## config.mk

```make
export PLATFORM = ihp-sg13g2
export DESIGN_NAME = bool_truth_sweep
export DESIGN_NICKNAME = d
export VERILOG_FILES = /design/src/rtl/bool_truth_sweep.sv
export SDC_FILE = /design/constraint.sdc
export NUM_CORES = 1
export LEC_CHECK = 0
export BUFFER_PORTS_ARGS = -buffer_cell sg13g2_buf_2
export CORE_UTILIZATION = 57
export CTS_CLUSTER_SIZE = 6
export DETAILED_ROUTE_END_ITERATION = 8
export PLACE_DENSITY = 0.81
export RECOVER_POWER = 100
export SLEW_MARGIN = 10
export SYNTH_ARGS = -nofsm -noshare
export SYNTH_HDL_FRONTEND = slang
export SYNTH_SLANG_ARGS = --single-unit
export TNS_END_PERCENT = 10
```

## constraint.sdc

```tcl
create_clock -name clk -period 1.75 [get_ports clk]
set_input_delay 0.35 -clock clk [delete_from_list [all_inputs] [get_ports clk]]
set_output_delay 0.35 -clock clk [all_outputs]
set_load 0.05 [all_outputs]
```

## src/rtl/bool_truth_sweep.sv

```systemverilog
// Stimulus/capture stage for a 3-input boolean block: walks {c,b,a} through 0..7,
// holds each vector HOLD_CYCLES clocks, and captures e into an 8-bit truth table.
module bool_truth_sweep #(
  parameter int unsigned HOLD_CYCLES = 4
) (
  input  logic       clk,
  input  logic       rst,
  input  logic       start,
  input  logic       abort,
  output logic       a,
  output logic       b,
  output logic       c,
  input  logic       e,
  output logic       busy,
  output logic       done,
  output logic       table_valid,
  output logic [7:0] truth_table,
  output logic [1:0] state_dbg
);

  typedef enum logic [1:0] {
    IDLE  = 2'd0,
    DRIVE = 2'd1,
    DONE  = 2'd2
  } state_t;

  localparam logic [7:0] HOLD_LAST = 8'(HOLD_CYCLES - 1);

  state_t     state_q;
  logic [2:0] idx_q;
  logic [2:0] idx_d;
  logic [7:0] hold_q;
  logic [2:0] vec_q;
  logic       busy_q;
  logic       done_q;
  logic       valid_q;
  logic [7:0] table_q;

  assign idx_d = idx_q + 3'd1;

  // Valid/ready is not used here: start is a level sampled only in IDLE, and
  // abort is a level that cancels only while vectors are being driven.
  always_ff @(posedge clk or posedge rst) begin
    if (rst) begin
      state_q <= IDLE;
      idx_q   <= 3'd0;
      hold_q  <= 8'd0;
      vec_q   <= 3'd0;
      busy_q  <= 1'b0;
      done_q  <= 1'b0;
      valid_q <= 1'b0;
      table_q <= 8'h00;
    end else begin
      done_q <= 1'b0;
      case (state_q)
        IDLE: begin
          if (start) begin
            state_q <= DRIVE;
            idx_q   <= 3'd0;
            hold_q  <= 8'd0;
            vec_q   <= 3'd0;
            busy_q  <= 1'b1;
            valid_q <= 1'b0;
            table_q <= 8'h00;
          end
        end
        DRIVE: begin
          if (abort) begin
            state_q <= IDLE;
            vec_q   <= 3'd0;
            busy_q  <= 1'b0;
          end else if (hold_q == HOLD_LAST) begin
            // e reflects the vector held since the previous advance.
            table_q[idx_q] <= e;
            hold_q         <= 8'd0;
            if (idx_q == 3'd7) begin
              state_q <= DONE;
              busy_q  <= 1'b0;
              done_q  <= 1'b1;
              valid_q <= 1'b1;
              vec_q   <= 3'd0;
            end else begin
              idx_q <= idx_d;
              vec_q <= idx_d;
            end
          end else begin
            hold_q <= hold_q + 8'd1;
          end
        end
        DONE: begin
          state_q <= IDLE;
        end
        default: begin
          state_q <= IDLE;
        end
      endcase
    end
  end

  assign a           = vec_q[0];
  assign b           = vec_q[1];
  assign c           = vec_q[2];
  assign busy        = busy_q;
  assign done        = done_q;
  assign table_valid = valid_q;
  assign truth_table = table_q;
  assign state_dbg   = state_q;

endmodule
```

==> impl_metrics.csv, run 1 <==
group,metric,value,unit
clock_network,cts_tree,"done",
hold_path,holdCritStartpoint,"busy$_DFFE_PP0P_",
hold_path,hold_path_class,"reg2reg",
grt,grt_max_degree,9,
sta,finalClockSkew,8.90,ps
drt,drt_drc_violations_left,0,
critical_path,crit_arrival,1580,ps
yosys,avgSynthCellArea,15.8,um2
clock_network,clock_latency,220,ps
floorplan,start_util,0.611,
placed_design,numPortBuffers,20,
critical_path,critPathKind,"reg2reg",
grt,antenna_found_initial,0,
critical_path,crit-reg2reg-launch,"hold_q[6]$_DFFE_PP0P_",
floorplan,die_h,104,um
clock_network,cts_buffer_depth,2,
layout,antenna_cells,0,
yosys,syn_nets,175,
clock_network,path_clk_slew,80,ps
critical_path,critPathMaxStageDelay,260,ps
sta,setup_viol,0,
floorplan,dieArea,10700,um2
status,run_status,"complete, no violations",
power,p_per_area,490,nW/um2
sta,rsz0062_at_grt,"false",
yosys,yosys_warnings,1,
critical_path,crit_buf_inv,2,
grt,grt_pass1_vias,1320,
clock_network,cts_setup_buffers,0,
yosys,ys_types,22,
grt,grt-ovfl-total,0,
critical_path,cp_common_cell,"buf_1",
power,finalPower,1.43,mW
clock_network,cts.sinks,27,
floorplan,row_count,17,
floorplan,coreArea,4380,um2
grt,grtUsageTotal,0.0677,
layout,post_route_cells_drive_above_1_share,0.0498,
sta,min_period_over_period,0.838,
job,cap_violations,0,
sta,drv_fanout,0,
floorplan,io_pins,21,
sta,finalWorstPathRequiredPeriod,1470,ps
floorplan,nWellTaps,0,
yosys,syn_area,2680,um2
clock_network,cts-root-buf,"buf_2",
power,power.ir.vdd_worst,2.28,mV
grt,grt_first_pass_wirelength,7980,um
drt,drt-total-wl,4770,um
critical_path,start_kind,"flip-flop",
power,p_leak,104,nW
placed_design,pre_cts_slack,334,ps
layout,fin_nets,207,
floorplan,die_w,104,um
sta,report.final.slew_viol_count,0,
sta,maxSlewHeadroom,0.874,
placed_design,dp_cells,195,
critical_path,crit_family,"simple AND/OR/NAND/NOR gates",
clock_network,post_cts_resized,0,
sta,hold_ws,297,ps
layout,n_fill_cell,216,
sta,hold_viol,0,
clock_network,cts_buffers,5,
critical_path,critPathMaxFanout,8,
drt,drt-initial-drc-count,139,
placed_design,hpwl,3750,um
layout,area_delta_synth_final,8.94,%
critical_path,end_kind,"flip-flop",
layout,multi_input_area,1180,um2
sta,tightest_slew,316,ps
yosys,seq_area_frac_synth,0.494,
critical_path,slowest_stage,"or4_1",
yosys,syn_inst,170,
clock_network,ctsHoldBuffers,0,
drt,wire_per_inst,23.7,um
layout,regArea,1320,um2
yosys,synth_seq_cells,27,
layout,stdcell_count,201,
sta,layout_setup_ws,284,ps
drt,viasPerCell,6.63,
sta,fin_tns_setup,0,ps
critical_path,cp-startpoint,"hold_q[6]$_DFFE_PP0P_",
drt,dr.pass1.iters,4,
sta,max_freq,0.682,GHz
critical_path,cp_cell_sequence,"or4_1, nor4_2, buf_1, buf_1, a221oi_1, nand3b_1",
drt,via_count,1333,
clock_network,htree_levels,2,
drt,ant_nets,0,
critical_path,required,1860,ps
placed_design,gp_congestion,0.469,
## logic make-up (layout without fill, tap and decap cells)
group	count (synthesis)	in the layout	share of synthesized area
compound gates	30	30	0.119
xor+xnor	3	3	0.0163
simple gates	75	75	0.266
flops	27	27	0.494
buf+inv	29	60	0.0637
mux	6	6	0.0407
## sequential cells by signal (all words and copies together) (netlist names)
name         count
vec_q            3
hold_q           8
idx_q            3
done             1
table_valid      1
truth_table      8
busy             1
state_dbg        2
## synthesized netlist by cell type, drive strengths merged
library cell | n | area [um2]
a21o | 3 | 38.1
a21oi | 11 | 99.8
a221oi | 6 | 87.1
a22oi | 2 | 21.7
and2 | 3 | 27.2
buf | 7 | 50.8
dfrbpq | 27 | 1320
inv | 22 | 120
mux2 | 6 | 109
nand2 | 11 | 79.8
nand2b | 7 | 63.5
nand3 | 8 | 72.6
nand3b | 7 | 88.9
nand4 | 7 | 76.2
nor2 | 11 | 79.8
nor2b | 8 | 72.6
nor3 | 6 | 54.4
nor4 | 4 | 54.4
o21ai | 8 | 72.6
or4 | 3 | 43.5
xnor2 | 3 | 43.5
## layout by cell type, fill, tap and decap left out
cell      count
nand3_1       8
inv_1        23
nor4_2        1
nand2_1      11
a22oi_1       2
nand2b_1      7
nor2_1       11
nor4_1        3
xnor2_1       3
buf_1        28
a221oi_1      6
or4_1         3
buf_2         9
a21o_1        3
nand4_1       7
dfrbpq_1     27
mux2_1        6
o21ai_1       8
nor2b_1       8
and2_1        3
nor3_1        6
nand3b_1      7
a21oi_1      11
## layer usage
layer	up-vias	routed length [um]	track usage	part of all wire
Metal5	-	0	0	0
Metal3	49	1830	0.0896	0.38
Metal4	0	290	0.00729	0.061
Metal1	675	-	-	-
Metal2	609	2640	0.189	0.55
## tightest hold or removal path: cells and delay by family (launching register included)
kind,cells,cell delay (ps)
flip-flops,1,200
AO/OA/AOI/OAI,2,70
## report_power, final
group          internal [mW]  total [mW]  switching (mW)
clock network         0.0591       0.182           0.122
logic                 0.0834       0.289           0.205
registers              0.921       0.959          0.0376
## metrics by stage
stage	area, um2	utilization
finish	2920	0.666
CTS	2950	0.673
floorplan	2680	-
detailed placement	2900	0.661
global placement	2900	0.661
global route	2920	0.666
## final timing paths
path                            cells after the start                         end  slack, ps
min in group asynchronous                           2            busy$_DFFE_PP0P_        490
max in group asynchronous                           3  truth_table[5]$_DFFE_PP0P_        960
worst min-delay path                                2            busy$_DFFE_PP0P_        300
worst max register to register                      6  truth_table[6]$_DFFE_PP0P_        280
worst max-delay path                                6  truth_table[6]$_DFFE_PP0P_        280
worst min register to register                      2            busy$_DFFE_PP0P_        300
## cell type report
cell class / count / share of cell area
Clock inverter: 1 / 0.00187
Clock buffer: 5 / 0.0155
Multi-Input combinational cell: 114 / 0.406
Timing Repair Buffer: 32 / 0.0821
Sequential cell: 27 / 0.453
Inverter: 22 / 0.0410
(Power assumes the default switching activity.)
==> inputs of run 2 (changes only) <==
CORE_UTILIZATION = 51   (was 57)
PLACE_DENSITY = 0.76   (was 0.81)
clock period = 1.3 ns   (was 1.75 ns; I/O delays follow)
==> run 2 against run 1 <==
Effect of this change:
- register-to-register slack lost 190 ps
- maximum frequency grew 21%
- hold slack lost 4.2 ps
- routed wire length grew 0.38%
- critical path depth is the same
- global-route usage shrank 0.49 points
- clock skew shrank 4.2 ps
- clock power grew 74%
- largest cell class unchanged
==> impl_metrics.csv, run 2 (same netlist as run 1, synthesis figures left out) <==
group,metric,value,unit
placed_design,dp_cells,199,
critical_path,cp-startpoint,"hold_q[6]$_DFFE_PP0P_",
grt,grt-ovfl-total,0,
floorplan,coreArea,4900,um2
job,cap_violations,0,
sta,layout_setup_ws,91.6,ps
floorplan,io_pins,21,
hold_path,holdPathEnd,"truth_table[1]$_DFFE_PP0P_",
hold_path,holdCritStartpoint,"truth_table[1]$_DFFE_PP0P_",
grt,metal4_usage,0,
critical_path,critPathMaxFanout,4,
layout,area_delta_synth_final,11.6,%
grt,grtUsageTotal,0.0628,
clock_network,htree_levels,2,
layout,postLayoutCellArea,2990,um2
status,run_status,"complete, no violations",
layout,final_cell_mix,"buf_1 (29), dfrbpq_1 (27), inv_1 (23)",
floorplan,start_util,0.547,
power,power.ir.vdd_worst,4.43,mV
placed_design,gp_congestion,0.471,
sta,tightest_slew,316,ps
layout,post-route-util,0.610,
layout,fin_nets,212,
hold_path,hold_depth,2,
hold_path,hold_path_class,"reg2reg",
floorplan,die_w,107,um
sta,hold_viol,0,
critical_path,critPathMaxStageDelay,250,ps
power,p_leak,129,nW
grt,busiest_layer,"Metal2",
layout,post_route_cells_drive_above_1_share,0.0680,
critical_path,crit_family,"simple AND/OR/NAND/NOR gates",
clock_network,cts_tree,"done",
sta,min_period_over_period,0.930,
placed_design,pre_cts_slack,4.94,ps
sta,maxSlewHeadroom,0.874,
floorplan,dieArea,11500,um2
grt,antenna_found_initial,0,
sta,max_freq,0.828,GHz
critical_path,crit_buf_inv,2,
clock_network,cts-root-buf,"buf_4",
critical_path,crit-reg2reg-launch,"hold_q[6]$_DFFE_PP0P_",
sta,drv_fanout,0,
sta,fin_tns_setup,0,ps
clock_network,ctsHoldBuffers,0,
grt,grt_pass1_vias,1276,
drt,drt-initial-drc-count,172,
placed_design,hpwl,3750,um
clock_network,path_clk_slew,50,ps
sta,finalClockSkew,4.67,ps
sta,finalWorstPathRequiredPeriod,1210,ps
grt,grtUsagemetal3,0.102,
critical_path,required,1380,ps
critical_path,critPathKind,"reg2reg",
floorplan,die_h,107,um
clock_network,cts.sinks,27,
sta,rsz0062_at_grt,"false",
drt,drt-total-wl,4780,um
grt,grt_max_degree,9,
clock_network,cts_buffers,5,
placed_design,place_area,2930,um2
sta,hold_ws,293,ps
critical_path,crit_arrival,1290,ps
power,finalPower,2.01,mW
clock_network,clock_latency,200,ps
layout,layout_commonest_cell,"buf_1",
critical_path,slowest_stage,"or4_1",
sta,report.final.slew_viol_count,0,
grt,grt_first_pass_wirelength,7870,um
placed_design,numPortBuffers,20,
grt,use_metal2,0.156,
layout,antenna_cells,0,
drt,via_count,1312,
power,p_per_area,673,nW/um2
critical_path,r2r_end,"truth_table[7]$_DFFE_PP0P_",
floorplan,row_count,18,
drt,wire_per_inst,23.2,um
critical_path,rrSetupSlack,90,ps
drt,ant_nets,0,
sta,setup_viol,0,
critical_path,cp_cell_sequence,"or4_1, nor4_2, buf_1, nand4_1, inv_1, mux2_1",
drt,dr.pass1.iters,4,
layout,stdcell_count,206,
drt,drt_drc_violations_left,0,
clock_network,cts_buffer_depth,2,
critical_path,r2r_cells,6,
critical_path,end_kind,"flip-flop",
floorplan,nWellTaps,0,
critical_path,start_kind,"flip-flop",
drt,viasPerCell,6.37,
## run 2: cell count changes in the layout (fill, tap and decap cells not counted)
cell / change
buf_4: +5
buf_2: -1
buf_1: +1
## run 2: layout make-up
cell class	count	area, um2
fillers	277	1910
flip-flops and latches	27	1320
multi-input cells	114	1180
repair buffers	37	283
inverters	22	120
clock buffers	5	72.6
clock inverters	1	5.44
## run 2: power by group
part	total (mW)	switching [mW]	internal, mW
Combinational	0.398	0.280	0.118
Clock	0.317	0.172	0.145
Sequential	1.30	0.0494	1.25
## run 2: routing by layer
layer,share of wire,wire [um],vias to the layer above
Metal1,-,-,681
Metal4,0.044,209,0
Metal2,0.51,2420,586
Metal5,0,0,-
Metal3,0.45,2150,45
## run 2: how the worst max path moves through the flow
stage	end	slack (ps)	depth (start not counted)
after floorplan	idx_q[2]$_DFFE_PP0P_	30	6
after global placement	truth_table[2]$_DFFE_PP0P_	80	6
after detailed placement	truth_table[2]$_DFFE_PP0P_	5	6
after CTS	truth_table[2]$_DFFE_PP0P_	30	6
after global routing	truth_table[7]$_DFFE_PP0P_	3	6
final	truth_table[7]$_DFFE_PP0P_	90	6
## run 2: repair_timing
item / 4_1_cts / 5_1_grt
pin swaps: 0 / 1
setup endpoints to repair: 2 / 7
setup buffers: 0 / 1
gates resized for setup: 1 / 2
## run 2: worst register-to-register path: stages (launching register included)
cell      delay [ps]
dfrbpq_1         200
or4_1            250
nor4_2           130
buf_1            120
nand4_1          140
inv_1             80
mux2_1           160
==> inputs of run 3 (changes only) <==
PLACE_DENSITY = 0.86   (was 0.76)
==> run 3 against run 2 <==
Effect of this change:
- maximum frequency shrank 1.5%
- cell count is 0.49% higher
- setup slack worse by 18 ps
- die area stayed put
- cell area rose by 0.97%
- routed wire length is 7.6% higher
- critical endpoint is now truth_table[2]$_DFFE_PP0P_
- sequential share of layout area fell by 0.43 points
- clock skew is 1.5 ps lower
- global-route usage increased by 0.45 points
- critical path depth stayed put
==> impl_metrics.csv, run 3 (same netlist as run 1, synthesis figures left out) <==
group,metric,value,unit
sta,report.final.slew_viol_count,0,
grt,grt_first_pass_wirelength,8460,um
sta,setup_viol,0,
drt,drt-initial-drc-count,171,
grt,grt_pass1_vias,1366,
drt,wire_per_inst,24.9,um
layout,regArea,1320,um2
layout,multi_input_area,1190,um2
grt,antenna_found_initial,0,
clock_network,cts_buffer_depth,2,
sta,rsz0062_at_grt,"false",
critical_path,rrSetupSlack,70,ps
drt,drt_drc_violations_left,0,
critical_path,crit_arrival,1300,ps
critical_path,r2r_end,"truth_table[2]$_DFFE_PP0P_",
job,cap_violations,0,
placed_design,gp_congestion,0.465,
sta,layout_setup_ws,73.4,ps
floorplan,nWellTaps,0,
floorplan,start_util,0.547,
sta,finalClockSkew,3.16,ps
floorplan,row_count,18,
power,power_frac_seq,0.637,
critical_path,crit_end,"truth_table[2]$_DFFE_PP0P_",
clock_network,cts.sinks,27,
clock_network,cts_tree,"done",
layout,final_cell_mix,"buf_1 (31), dfrbpq_1 (27), inv_1 (23)",
sta,drv_fanout,0,
critical_path,end_kind,"flip-flop",
sta,maxSlewHeadroom,0.870,
critical_path,start_kind,"flip-flop",
drt,dr.pass1.iters,4,
floorplan,coreArea,4900,um2
layout,layout_commonest_cell,"buf_1",
sta,finalWorstPathRequiredPeriod,1230,ps
drt,ant_nets,0,
clock_network,path_clk_slew,50,ps
hold_path,hold_path_class,"reg2reg",
placed_design,hpwl,4020,um
power,p_sw_frac,0.255,
drt,viasPerCell,6.57,
critical_path,critPathKind,"reg2reg",
power,p_int,1.52,mW
clock_network,clock_latency,200,ps
sta,min_period_over_period,0.944,
status,run_status,"complete, no violations",
sta,tightest_slew,327,ps
clock_network,htree_levels,2,
grt,grt-ovfl-total,0,
power,p_switching,0.520,mW
sta,max_freq,0.815,GHz
floorplan,dieArea,11500,um2
layout,antenna_cells,0,
drt,via_count,1360,
drt,drt-total-wl,5150,um
grt,grt_max_degree,9,
critical_path,crit-reg2reg-launch,"hold_q[6]$_DFFE_PP0P_",
placed_design,numPortBuffers,20,
power,p_clk_frac,0.160,
floorplan,die_w,107,um
placed_design,pre_cts_slack,31.5,ps
clock_network,ctsHoldBuffers,0,
critical_path,cp-startpoint,"hold_q[6]$_DFFE_PP0P_",
power,p_per_area,674,nW/um2
layout,post_route_cells_drive_above_1_share,0.0676,
critical_path,r2r_cells,6,
grt,grtUsageTotal,0.0674,
power,power.ir.vdd_worst,5.31,mV
clock_network,cts_buffers,5,
layout,fin_nets,213,
layout,n_fill_cell,264,
critical_path,required,1370,ps
clock_network,cts-root-buf,"buf_4",
floorplan,die_h,107,um
layout,area_delta_synth_final,12.7,%
critical_path,critPathMaxFanout,8,
sta,fin_tns_setup,0,ps
sta,hold_viol,0,
power,combPwrFrac,0.203,
floorplan,io_pins,21,
power,p_leak,130,nW
==> run 3: stage by stage <==
stage                      util  std cells  hold slack [ps]  power, mW  instance area (um2)
after global routing      0.616        207              313       2.12                 3020
after CTS                 0.619        206              294       2.05                 3030
final                     0.616        207              293       2.04                 3020
after global placement    0.603        200              275       1.71                 2950
after detailed placement  0.603        200              279       1.74                 2950
after floorplan               -        170              299       1.60                 2680
==> run 3: worst min path at each step <==
| stage | startpoint | endpoint | slack (ps) | cells after the start |
|---|---|---|---|---|
| detailed placement | truth_table[1]$_DFFE_PP0P_ | truth_table[1]$_DFFE_PP0P_ | 280 | 2 |
| finish | table_valid$_DFFE_PP0P_ | table_valid$_DFFE_PP0P_ | 290 | 2 |
| global route | truth_table[1]$_DFFE_PP0P_ | truth_table[1]$_DFFE_PP0P_ | 310 | 2 |
| global placement | truth_table[1]$_DFFE_PP0P_ | truth_table[1]$_DFFE_PP0P_ | 280 | 2 |
| floorplan | hold_q[2]$_DFFE_PP0P_ | hold_q[3]$_DFFE_PP0P_ | 300 | 2 |
| CTS | truth_table[1]$_DFFE_PP0P_ | truth_table[1]$_DFFE_PP0P_ | 290 | 2 |
==> run 3: area by class of cell <==
type                            instances  share of cell area
Clock buffer                            5              0.0241
Multi-Input combinational cell        114               0.394
Clock inverter                          1             0.00180
Sequential cell                        27               0.438
Inverter                               22              0.0397
Timing Repair Buffer                   38               0.102
==> run 3: critical path: stages (launching register included) <==
cell	delay, ps
dfrbpq_1	210
or4_1	260
nor4_2	150
buf_2	150
buf_4	120
a221oi_1	90
nand3b_1	130
==> run 3: power groups by stage <==
| stage | Sequential (mW) | Combinational, mW | Clock (mW) |
|---|---|---|---|
| CTS | 1.30 | 0.424 | 0.330 |
| detailed placement | 1.32 | 0.421 | 0 |
| global route | 1.31 | 0.447 | 0.362 |
| floorplan | 1.43 | 0.170 | 0 |
| global placement | 1.31 | 0.406 | 0 |
| finish | 1.30 | 0.412 | 0.325 |
==> run 3: metal layers <==
metal | GRT usage | wire (um)
Metal2 | 0.184 | 2760
Metal3 | 0.0960 | 2090
Metal4 | 0 | 295
Metal5 | 0 | 0
==> run 3: timing repair <==
item / CTS / global route
resized for setup: 0 / 3
endpoints found under the setup margin: 0 / 8
setup buffers: 0 / 1
